<file path="src/rtl/tx_frame_scheduler.sv">
// tx_frame_scheduler: owns the single UART transmitter. Command bytes from the
// command reader and ring-buffer frame dumps share it. A dump sends a header
// byte and then, for every sample slot, each channel's sample as a high byte
// followed by a low byte.
//
// Handshake semantics (all single-cycle pulses, registered):
//   cmd_req/cmd_byte : request held high by the reader until cmd_ack pulses;
//                      cmd_ack pulses in the same cycle tx_en carries cmd_byte.
//   tx_ready/tx_en   : tx_en pulses only if tx_ready was high when the decision
//                      was made and tx_en was not high in the previous cycle,
//                      so consecutive tx_en pulses are at least 2 cycles apart.
//   dump_start       : accepted only while dump_busy is low; one dump can be
//                      pending behind a command byte.
module tx_frame_scheduler #(
  parameter int          NUM_CH    = 2,
  parameter int          SAMPLE_W  = 10,
  parameter int          FRAME_LEN = 256,
  parameter int          RD_LAT    = 2,
  parameter logic [7:0]  HDR_BYTE  = 8'hA5
) (
  input  logic                   clk,
  input  logic                   reset_b,
  input  logic                   dump_start,
  output logic                   dump_busy,
  output logic                   dump_done,
  output logic [NUM_CH-1:0]      send_frame,
  input  logic [NUM_CH*32-1:0]   ch_data,
  input  logic                   cmd_req,
  input  logic [7:0]             cmd_byte,
  output logic                   cmd_ack,
  input  logic                   tx_ready,
  output logic                   tx_en,
  output logic [7:0]             tx_byte,
  output logic [3:0]             dbg_state
);

  localparam int CH_W   = (NUM_CH > 1) ? $clog2(NUM_CH) : 1;
  localparam int IDX_W  = (FRAME_LEN > 1) ? $clog2(FRAME_LEN) : 1;
  localparam int WAIT_W = $clog2(RD_LAT + 1);

  typedef enum logic [3:0] {
    S_IDLE    = 4'd0,
    S_CMD     = 4'd1,
    S_HDR     = 4'd2,
    S_STROBE  = 4'd3,
    S_WAIT_RD = 4'd4,
    S_SEND_HI = 4'd5,
    S_SEND_LO = 4'd6,
    S_ADV     = 4'd7,
    S_DONE    = 4'd8
  } state_t;

  state_t              r_state;
  state_t              w_state_nxt;
  logic                r_pending;
  logic                r_tx_en;
  logic [7:0]          r_tx_byte;
  logic                r_cmd_ack;
  logic [CH_W-1:0]     r_ch;
  logic [IDX_W-1:0]    r_idx;
  logic [WAIT_W-1:0]   r_wait;
  logic [SAMPLE_W-1:0] r_sample;

  logic                w_can_tx;
  logic                w_tx_fire;
  logic [7:0]          w_tx_byte_nxt;
  logic                w_cmd_grant;
  logic                w_latch;
  logic                w_dump_active;
  logic                w_dump_accept;
  logic                w_last_ch;
  logic                w_last_idx;
  logic                w_rd_ready;
  logic [SAMPLE_W-1:0] w_ch_sample;
  logic [7:0]          w_hi_byte;
  logic [7:0]          w_lo_byte;
  logic                w_unused_ch;

  // The cycle after a tx_en the UART's tx_ready is not trusted.
  assign w_can_tx      = tx_ready & ~r_tx_en;
  assign w_dump_active = (r_state == S_HDR) || (r_state == S_STROBE) ||
                         (r_state == S_WAIT_RD) || (r_state == S_SEND_HI) ||
                         (r_state == S_SEND_LO) || (r_state == S_ADV);
  assign dump_busy     = r_pending | w_dump_active;
  assign w_dump_accept = dump_start & ~dump_busy;
  assign w_last_ch     = (r_ch == CH_W'(NUM_CH - 1));
  assign w_last_idx    = (r_idx == IDX_W'(FRAME_LEN - 1));
  assign w_rd_ready    = (r_wait == WAIT_W'(RD_LAT - 1));
  assign w_hi_byte     = 8'(r_sample >> 8);
  assign w_lo_byte     = 8'(r_sample);
  assign w_unused_ch   = ^ch_data;

  assign send_frame = (r_state == S_STROBE) ? (NUM_CH'(1) << r_ch) : '0;
  assign dump_done  = (r_state == S_DONE);
  assign tx_en      = r_tx_en;
  assign tx_byte    = r_tx_byte;
  assign cmd_ack    = r_cmd_ack;
  assign dbg_state  = r_state;

  // Select the sample bits of the channel currently being read.
  always_comb begin
    w_ch_sample = '0;
    for (int c = 0; c < NUM_CH; c++) begin
      if (r_ch == CH_W'(c)) w_ch_sample = ch_data[32*c +: SAMPLE_W];
    end
  end

  // Next-state and transmit decision.
  always_comb begin
    w_state_nxt   = r_state;
    w_tx_fire     = 1'b0;
    w_tx_byte_nxt = r_tx_byte;
    w_cmd_grant   = 1'b0;
    w_latch       = 1'b0;
    case (r_state)
      S_IDLE: begin
        if (cmd_req) begin
          if (w_can_tx) begin
            w_tx_fire     = 1'b1;
            w_tx_byte_nxt = cmd_byte;
            w_cmd_grant   = 1'b1;
            w_state_nxt   = S_CMD;
          end
        end else if (r_pending) begin
          w_state_nxt = S_HDR;
        end
      end
      S_CMD: w_state_nxt = S_IDLE;
      S_HDR: begin
        if (w_can_tx) begin
          w_tx_fire     = 1'b1;
          w_tx_byte_nxt = HDR_BYTE;
          w_state_nxt   = S_STROBE;
        end
      end
      S_STROBE: w_state_nxt = S_WAIT_RD;
      S_WAIT_RD: begin
        if (w_rd_ready) begin
          w_latch     = 1'b1;
          w_state_nxt = S_SEND_HI;
        end
      end
      S_SEND_HI: begin
        if (w_can_tx) begin
          w_tx_fire     = 1'b1;
          w_tx_byte_nxt = w_hi_byte;
          w_state_nxt   = S_SEND_LO;
        end
      end
      S_SEND_LO: begin
        if (w_can_tx) begin
          w_tx_fire     = 1'b1;
          w_tx_byte_nxt = w_lo_byte;
          w_state_nxt   = S_ADV;
        end
      end
      S_ADV:   w_state_nxt = (w_last_ch && w_last_idx) ? S_DONE : S_STROBE;
      S_DONE:  w_state_nxt = S_IDLE;
      default: w_state_nxt = S_IDLE;
    endcase
  end

  // State, transmit registers and the single pending-dump flag.
  always_ff @(posedge clk) begin
    if (!reset_b) begin
      r_state   <= S_IDLE;
      r_pending <= 1'b0;
      r_tx_en   <= 1'b0;
      r_tx_byte <= 8'h00;
      r_cmd_ack <= 1'b0;
    end else begin
      r_state   <= w_state_nxt;
      r_tx_en   <= w_tx_fire;
      r_cmd_ack <= w_cmd_grant;
      if (w_tx_fire) r_tx_byte <= w_tx_byte_nxt;
      if (w_dump_accept) begin
        r_pending <= 1'b1;
      end else if ((r_state == S_IDLE) && (w_state_nxt == S_HDR)) begin
        r_pending <= 1'b0;
      end
    end
  end

  // Sample/channel counters, read-latency timer and sample latch.
  always_ff @(posedge clk) begin
    if (!reset_b) begin
      r_ch     <= '0;
      r_idx    <= '0;
      r_wait   <= '0;
      r_sample <= '0;
    end else begin
      case (r_state)
        S_HDR: begin
          r_ch  <= '0;
          r_idx <= '0;
        end
        S_STROBE: r_wait <= '0;
        S_WAIT_RD: begin
          if (w_latch) r_sample <= w_ch_sample;
          else         r_wait   <= r_wait + WAIT_W'(1);
        end
        S_ADV: begin
          if (w_last_ch) begin
            r_ch  <= '0;
            r_idx <= r_idx + IDX_W'(1);
          end else begin
            r_ch  <= r_ch + CH_W'(1);
          end
        end
        default: ;
      endcase
    end
  end

endmodule

</file>
<file path="config.mk">
export PLATFORM = asap7
export DESIGN_NAME = tx_frame_scheduler
export DESIGN_NICKNAME = d
export VERILOG_FILES = /design/src/rtl/tx_frame_scheduler.sv
export SDC_FILE = /design/constraint.sdc
export NUM_CORES = 1
export LEC_CHECK = 0
export ABC_AREA = 1
export BUFFER_PORTS_ARGS = -buffer_cell BUFx2_ASAP7_75t_R
export CAP_MARGIN = 20
export CORE_ASPECT_RATIO = 1.2
export CORE_UTILIZATION = 45
export CORNER = BC
export CTS_CLUSTER_SIZE = 25
export DETAILED_ROUTE_END_ITERATION = 10
export PLACE_DENSITY = 0.85
export RECOVER_POWER = 100
export SYNTH_ARGS = -nofsm -noshare
export SYNTH_HDL_FRONTEND = slang
export SYNTH_SLANG_ARGS = --single-unit
</file>
<file path="constraint.sdc">
# times in ps, capacitances in fF
create_clock -name clk -period 490 [get_ports clk]
set_clock_uncertainty 10 [all_clocks]
set_input_delay 73.5 -clock clk [delete_from_list [all_inputs] [get_ports clk]]
set_output_delay 73.5 -clock clk [all_outputs]
set_load 0.5 [all_outputs]
</file>
==> metrics.cfg, run 1 <==
[place]
hpwlAfterDp_um=434.6
io_buffer_count=50
dp.cells=367
gp_congestion=0.5114
place_ws_ps=243.6

[yosys]
synth_warnings=1
synth_nets=334
synth_area_um2=30.94
syn_inst=257
synth.ff_latch_count=36
ys_seq_area_frac=0.3393
synth.distinct_cells=24
avgSynthCellArea_um2=0.1204

[clock_network]
clock_latency_ps=38
numCtsBuffers=5
ctsResizeCount=0
tritoncts=built
cts-hold-fix-buffers=0
clockRootBuffer=BUFx2
htreeDepth=2
path_clk_slew_ps=24
cts_setup_buffers=0
cts_buffer_depth=2
clock-sinks=36

[hold_path]
hp-class=reg -> reg
worstHoldStart=r_idx[2]
hold_end=r_idx[2]
hold_path_depth=1

[detailed_routing]
wl_m3_um=262
routed_wl_um=525
dr.pass1.iters=2
vias_per_cell=5.741
wl_m2_um=190
drc=0
via_count=2147
antenna_left=0
drt_iter0_drc=28
wl_per_cell_um=1.404
routed-wl-m4_um=40

[setup_path]
r2r-start=dbg_state[3]
worstReg2RegEnd=r_sample[6]
cp_slowest_cell=DFFHQNx1
path_max_fanout=14
worstPathCellList=INVx1 -> AND3x1 -> BUFx2
critical_path.max_stage_delay_ps=69
arrival_ps=206
start_kind=flip-flop
crit_type=reg -> out
required_ps=407
r2r_cells=6
reg2reg_slack_ps=240
cp-end-kind=output port

[floorplan]
rows=33
ios=95
dieWidth_um=9.569
die_h_um=11.08
core_um2=66.88
dieArea_um2=106.1
start_util=0.4626

[cells_and_area]
area_delta_synth_final_pct=17.48
final_cells=374
antennaDiodeCount=0
nets=385
drive_above_1_share=0.3474

[timing]
setup_tns_ps=0
rsz0062_at_grt=false
max_clock_freq_ghz=3.453
drv_slew=0
setup_violations=0
tightest_slew_ps=145.5
maxSlewHeadroom=0.5453
hold_viol_final=0
fin_ws_ps=200.4
timing.final.crit_period_ps=289.6
final.period_utilization=0.5911

[global_route]
grt_max_degree=22
gr-total-overflow=0
grt_usage=0.06454
grt_pass1_wl_um=890
grt_pass1_vias=2232

[pwr]
irDropWorstVdd_uv=1442
p_per_area_nw_per_um2=6768
p_leak_uw=0.02194

[run_status]
status=finished clean

[job]
cap_violations=0

-- critical path, delay by kind of cell, from the launching register on --
kind | cells | cell delay, ps
buffers and inverters | 2 | 69
AND/OR/NAND/NOR | 1 | 27
flip-flops | 1 | 69
-- metal layers --
| metal | track usage | vias to the layer above | part of all wire |
|---|---|---|---|
| M1 | - | 925 | - |
| M2 | 0.1213 | 1097 | 0.36 |
| M3 | 0.1367 | 91 | 0.50 |
| M4 | 0.02650 | 34 | 0.076 |
| M5 | 0.02922 | 0 | 0.063 |
| M6 | 0 | 0 | 0 |
| M7 | 0 | - | 0 |
-- per-stage QoR --
stage | hold slack (ps) | utilization | power (µW) | cell area (µm²)
2_1_floorplan | 25.02 | - | 178.0 | 30.94
3_3_place_gp | 26.09 | 0.5365 | 190.9 | 35.88
3_5_place_dp | 26.36 | 0.5365 | 191.5 | 35.88
4_1_cts | 27.03 | 0.5455 | 247.4 | 36.48
5_1_grt | 28.90 | 0.5435 | 253.3 | 36.35
6_report | 26.83 | 0.5435 | 246.0 | 36.35
-- placed cells by master, fill, tap and decap left out --
| cell type | netlist | final |
|---|---|---|
| OA21x2 | 20 | 20 |
| AOI21x1 | 21 | 21 |
| AND4x1 | 1 | 1 |
| INVx1 | 25 | 26 |
| AOI22x1 | 1 | 1 |
| NOR3x1 | 1 | 1 |
| OAI21x1 | 14 | 14 |
| BUFx3 | 1 | 1 |
| BUFx4f | 0 | 2 |
| OA211x2 | 2 | 2 |
| AO21x1 | 19 | 19 |
| INVx3 | 1 | 1 |
| BUFx2 | 5 | 55 |
| NAND2x1 | 35 | 35 |
| NOR2x1 | 38 | 40 |
| AND3x1 | 4 | 4 |
| NOR2x2 | 4 | 2 |
| INVx2 | 2 | 1 |
| INVx5 | 2 | 2 |
| NAND3x1 | 2 | 2 |
| NAND2x2 | 4 | 4 |
| OR4x1 | 1 | 1 |
| DFFHQNx1 | 36 | 36 |
| AND2x2 | 17 | 17 |
-- cell type report --
type                       count  area [µm²]
multi-input combinational    184       18.12
clock buffer                   7      0.5978
timing repair buffer          51       3.732
inverter                      30       1.473
fill                         371       30.53
sequential                    36       10.50
tap                           66       1.925
-- cells by family (layout without fill, tap and decap cells) --
logic type,after synthesis,after routing,synth area share
and+or+nand+nor,107,107,0.3256
AOI/OAI and AO/OA,77,77,0.2639
DFF,36,36,0.3393
buffers and inverters,37,88,0.07116
-- cell usage after synthesis --
library cell | number | area [µm²]
AND3x1 | 4 | 0.3499
OAI21x1 | 14 | 1.633
OR4x1 | 1 | 0.1021
NOR3x1 | 1 | 0.1604
INVx3 | 1 | 0.07290
NAND2x2 | 4 | 0.5832
INVx5 | 2 | 0.2041
INVx2 | 2 | 0.1166
AOI21x1 | 21 | 2.449
BUFx12f | 1 | 0.2624
AND4x1 | 1 | 0.1021
NOR2x1 | 38 | 3.324
BUFx2 | 5 | 0.3645
NAND3x1 | 2 | 0.3208
BUFx3 | 1 | 0.08748
INVx1 | 25 | 1.094
AO21x1 | 19 | 1.662
NOR2x2 | 4 | 0.5832
OA211x2 | 2 | 0.2333
NAND2x1 | 35 | 3.062
AND2x2 | 17 | 1.487
DFFHQNx1 | 36 | 10.50
OA21x2 | 20 | 2.041
AOI22x1 | 1 | 0.1458
-- report_power, final --
group	leakage, µW	switching (µW)	internal, µW
Clock	0.000391	36.1	23.6
Combinational	0.0156	35.2	28.7
Sequential	0.00591	4.44	118
Total	0.0219	75.7	170
-- registers in the layout, summed over array words and instances (netlist names) --
register   flops
r_sample      10
r_idx          8
tx_byte        8
dbg_state      4
r_wait         2
cmd_ack        1
r_ch           1
r_pending      1
tx_en          1
-- how the worst max path moves through the flow --
stage             start             to  cells past startpoint
2_1_floorplan  tx_ready     tx_byte[0]                      7
3_3_place_gp       r_ch  send_frame[1]                      3
3_5_place_dp       r_ch  send_frame[1]                      3
4_1_cts            r_ch  send_frame[1]                      3
5_1_grt            r_ch  send_frame[1]                      3
6_report           r_ch  send_frame[1]                      3
Note: power is estimated with default switching activity, not from simulation.
==> inputs of run 2 (changes only) <==
- ABC_AREA: 1 -> 0
- clock period: 490 -> 285 ps (I/O delays scaled with it)
==> run 2 against run 1 <==
Against the previous run:
- setup slack got worse by 170 ps
- synthesized cell count down 7.4%
- critical path depth is 1 higher
- largest power group unchanged
==> metrics.cfg, run 2 <==
[pwr]
power.total_uw=407.8  ; +66%
p_leak_uw=0.02174  ; -0.89%
irDropWorstVdd_uv=2998  ; +110%
p_per_area_nw_per_um2=11670  ; +72%

[timing]
hold_viol_final=0  ; unchanged
fin_ws_ps=31.67  ; -168.7 ps
setup_violations=0  ; unchanged
timing.final.crit_period_ps=253.3
final.period_utilization=0.8889
tightest_slew_ps=100.7  ; -44.84 ps
setup_tns_ps=0  ; unchanged
maxSlewHeadroom=0.6854  ; +0.1401
rsz0062_at_grt=false
max_clock_freq_ghz=3.947
drv_slew=0  ; unchanged

[yosys]
ys_seq_area_frac=0.3531  ; +0.01381
async_flop_share=0  ; unchanged
synth.ff_latch_count=36  ; unchanged
synth_top_flop_cell=DFFHQNx1
synth.distinct_cells=34  ; +42%
yosysMostFrequentCell=DFFHQNx1
synth_warnings=1  ; unchanged
avgSynthCellArea_um2=0.1249  ; +3.8%
synthTopCellsByCount=DFFHQNx1, INVx1, AND3x1
syn_inst=238  ; -7.4%
synth.area.top_cells=DFFHQNx1, OA211x2, AND3x1, AND2x2, NAND2x1
synth_nets=315  ; -5.7%
synth_area_um2=29.73  ; -3.9%
synth_top_area_frac=0.3531  ; +0.01381
yosysTopAreaCell=DFFHQNx1

[detailed_routing]
antenna_left=0  ; unchanged
via_count=2204  ; +2.7%
dr.pass1.iters=2  ; unchanged
wl_per_cell_um=1.531  ; +9.1%
drt_iter0_drc=57  ; +100%
drc=0  ; unchanged
routed_wl_um=536  ; +2.1%
vias_per_cell=6.297  ; +9.7%

[setup_path]
start_kind=flip-flop
critical_path.max_stage_delay_ps=73  ; +5 ps
crit_buf_inv=1  ; -1
cp_slowest_cell=DFFHQNx1
arrival_ps=201  ; -6 ps
path_max_fanout=16  ; +2
path_delay_family=flip-flops
worstPathCellList=NOR2x1 -> AND3x1 -> AND2x2 -> BUFx2
required_ps=232  ; -174 ps
crit_type=reg -> out
cp-end-kind=output port

[cells_and_area]
final_cells=350  ; -6.4%
largest_register_ffs=10  ; unchanged
area_delta_synth_final_pct=17.56  ; about the same
drive_above_1_share=0.4126  ; +0.06518
design_area_um2=34.95  ; -3.9%
layout_commonest_cell=BUFx2
antennaDiodeCount=0  ; unchanged
top_register=r_sample
nets=362  ; -6.0%
final_cell_mix=BUFx2, DFFHQNx1, INVx1, AND3x1

[floorplan]
rows=32  ; -3.0%
dieArea_um2=102.7  ; -3.2%
die_h_um=10.90  ; -1.6%
dieWidth_um=9.419  ; -1.6%
core_um2=63.45  ; -5.1%
ios=95  ; unchanged
start_util=0.4685  ; +0.005909

[clock_network]
htreeDepth=2  ; unchanged
ctsResizeCount=0  ; unchanged
cts_buffer_depth=2  ; unchanged
path_clk_slew_ps=26  ; +2 ps
cts-hold-fix-buffers=0  ; unchanged
clockRootBuffer=BUFx2
clock-sinks=36  ; unchanged
tritoncts=built
numCtsBuffers=5  ; unchanged
clock_latency_ps=39  ; about the same
cts_setup_buffers=0  ; unchanged

[place]
post_dp_cell_area_um2=34.04  ; -5.1%
dp.cells=342  ; -6.8%
gp_congestion=0.5136  ; +0.43%
io_buffer_count=50  ; unchanged
place_ws_ps=53.45  ; -190.2 ps
hpwlAfterDp_um=425.8  ; -2.0%

[global_route]
gr-total-overflow=0  ; unchanged
grt_pass1_vias=2168  ; -2.9%
grt_pass1_wl_um=887  ; -0.34%
grt_max_degree=27  ; +23%
grt_usage=0.06513  ; +0.0005918

[run_status]
status=finished clean

[job]
cap_violations=0  ; unchanged

[hold_path]
hp-class=in -> reg

run 2: cell count changes after synthesis, moves of 7 or more:
cell and change:
OA211x2 +14, NOR2x1 -32, OR2x2 +8, AOI21x1 -18, OR3x1 +7, OAI21x1 -10, NAND2x1 -15, OA21x2 -16
AND3x1 +17, AO221x1 +7, AO22x1 +7
run 2: worst paths after layout:
| kind | cells after the start | endpoint | slack, ps | startpoint |
|---|---|---|---|---|
| setup / recovery | 4 | send_frame[1] | 32 | dbg_state[0] |
| hold / removal | 3 | r_pending | 16 | dump_start |
| hold reg to reg | 2 | r_wait[1] | 35 | r_wait[1] |
| setup reg to reg | 5 | tx_byte[0] | 50 | dbg_state[0] |
run 2: worst min-delay path, cell delays in order:
cell    delay, ps
BUFx2          10
AND3x1         10
OA21x2         15
run 2: logic make-up after synthesis:
family | count (synthesis) | synth area share
AND/OR/NAND/NOR | 96 | 0.2967
buffers and inverters | 43 | 0.09613
flip-flops | 36 | 0.3531
XOR/XNOR | 2 | 0.01079
AO/OA/AOI/OAI | 61 | 0.2433
run 2: power by group:
part / switching (µW) / total, µW / internal (µW)
clock: 64.6 / 144 / 79.3
sequential: 6.23 / 203 / 197
combinational: 26.1 / 61.1 / 35.0
total: 96.9 / 408 / 311
run 2: stage by stage:
stage,util,hold WS (ps)
2_1_floorplan,-,32.14
3_3_place_gp,0.5365,33.16
3_5_place_dp,0.5365,34.11
4_1_cts,0.5515,16.18
5_1_grt,0.5508,14.58
6_report,0.5508,16.19
run 2: cell type report:
type                            instances  area [µm²]
Timing Repair Buffer                   53       3.907
Fill cell                             358       28.50
Clock buffer                            8      0.9477
Multi-Input combinational cell        159       16.37
Inverter                               30       1.356
Sequential cell                        36       10.50
Tap cell                               64       1.866
run 2: routing by layer:
layer,routed length [µm],vias to the layer above,track usage,part of all wire
M4,49,35,0.01973,0.091
M3,250,116,0.1289,0.47
M2,195,1135,0.1309,0.36
M6,0,0,0,0
M1,-,918,-,-
M5,41,0,0.03852,0.076
M7,0,-,0,0
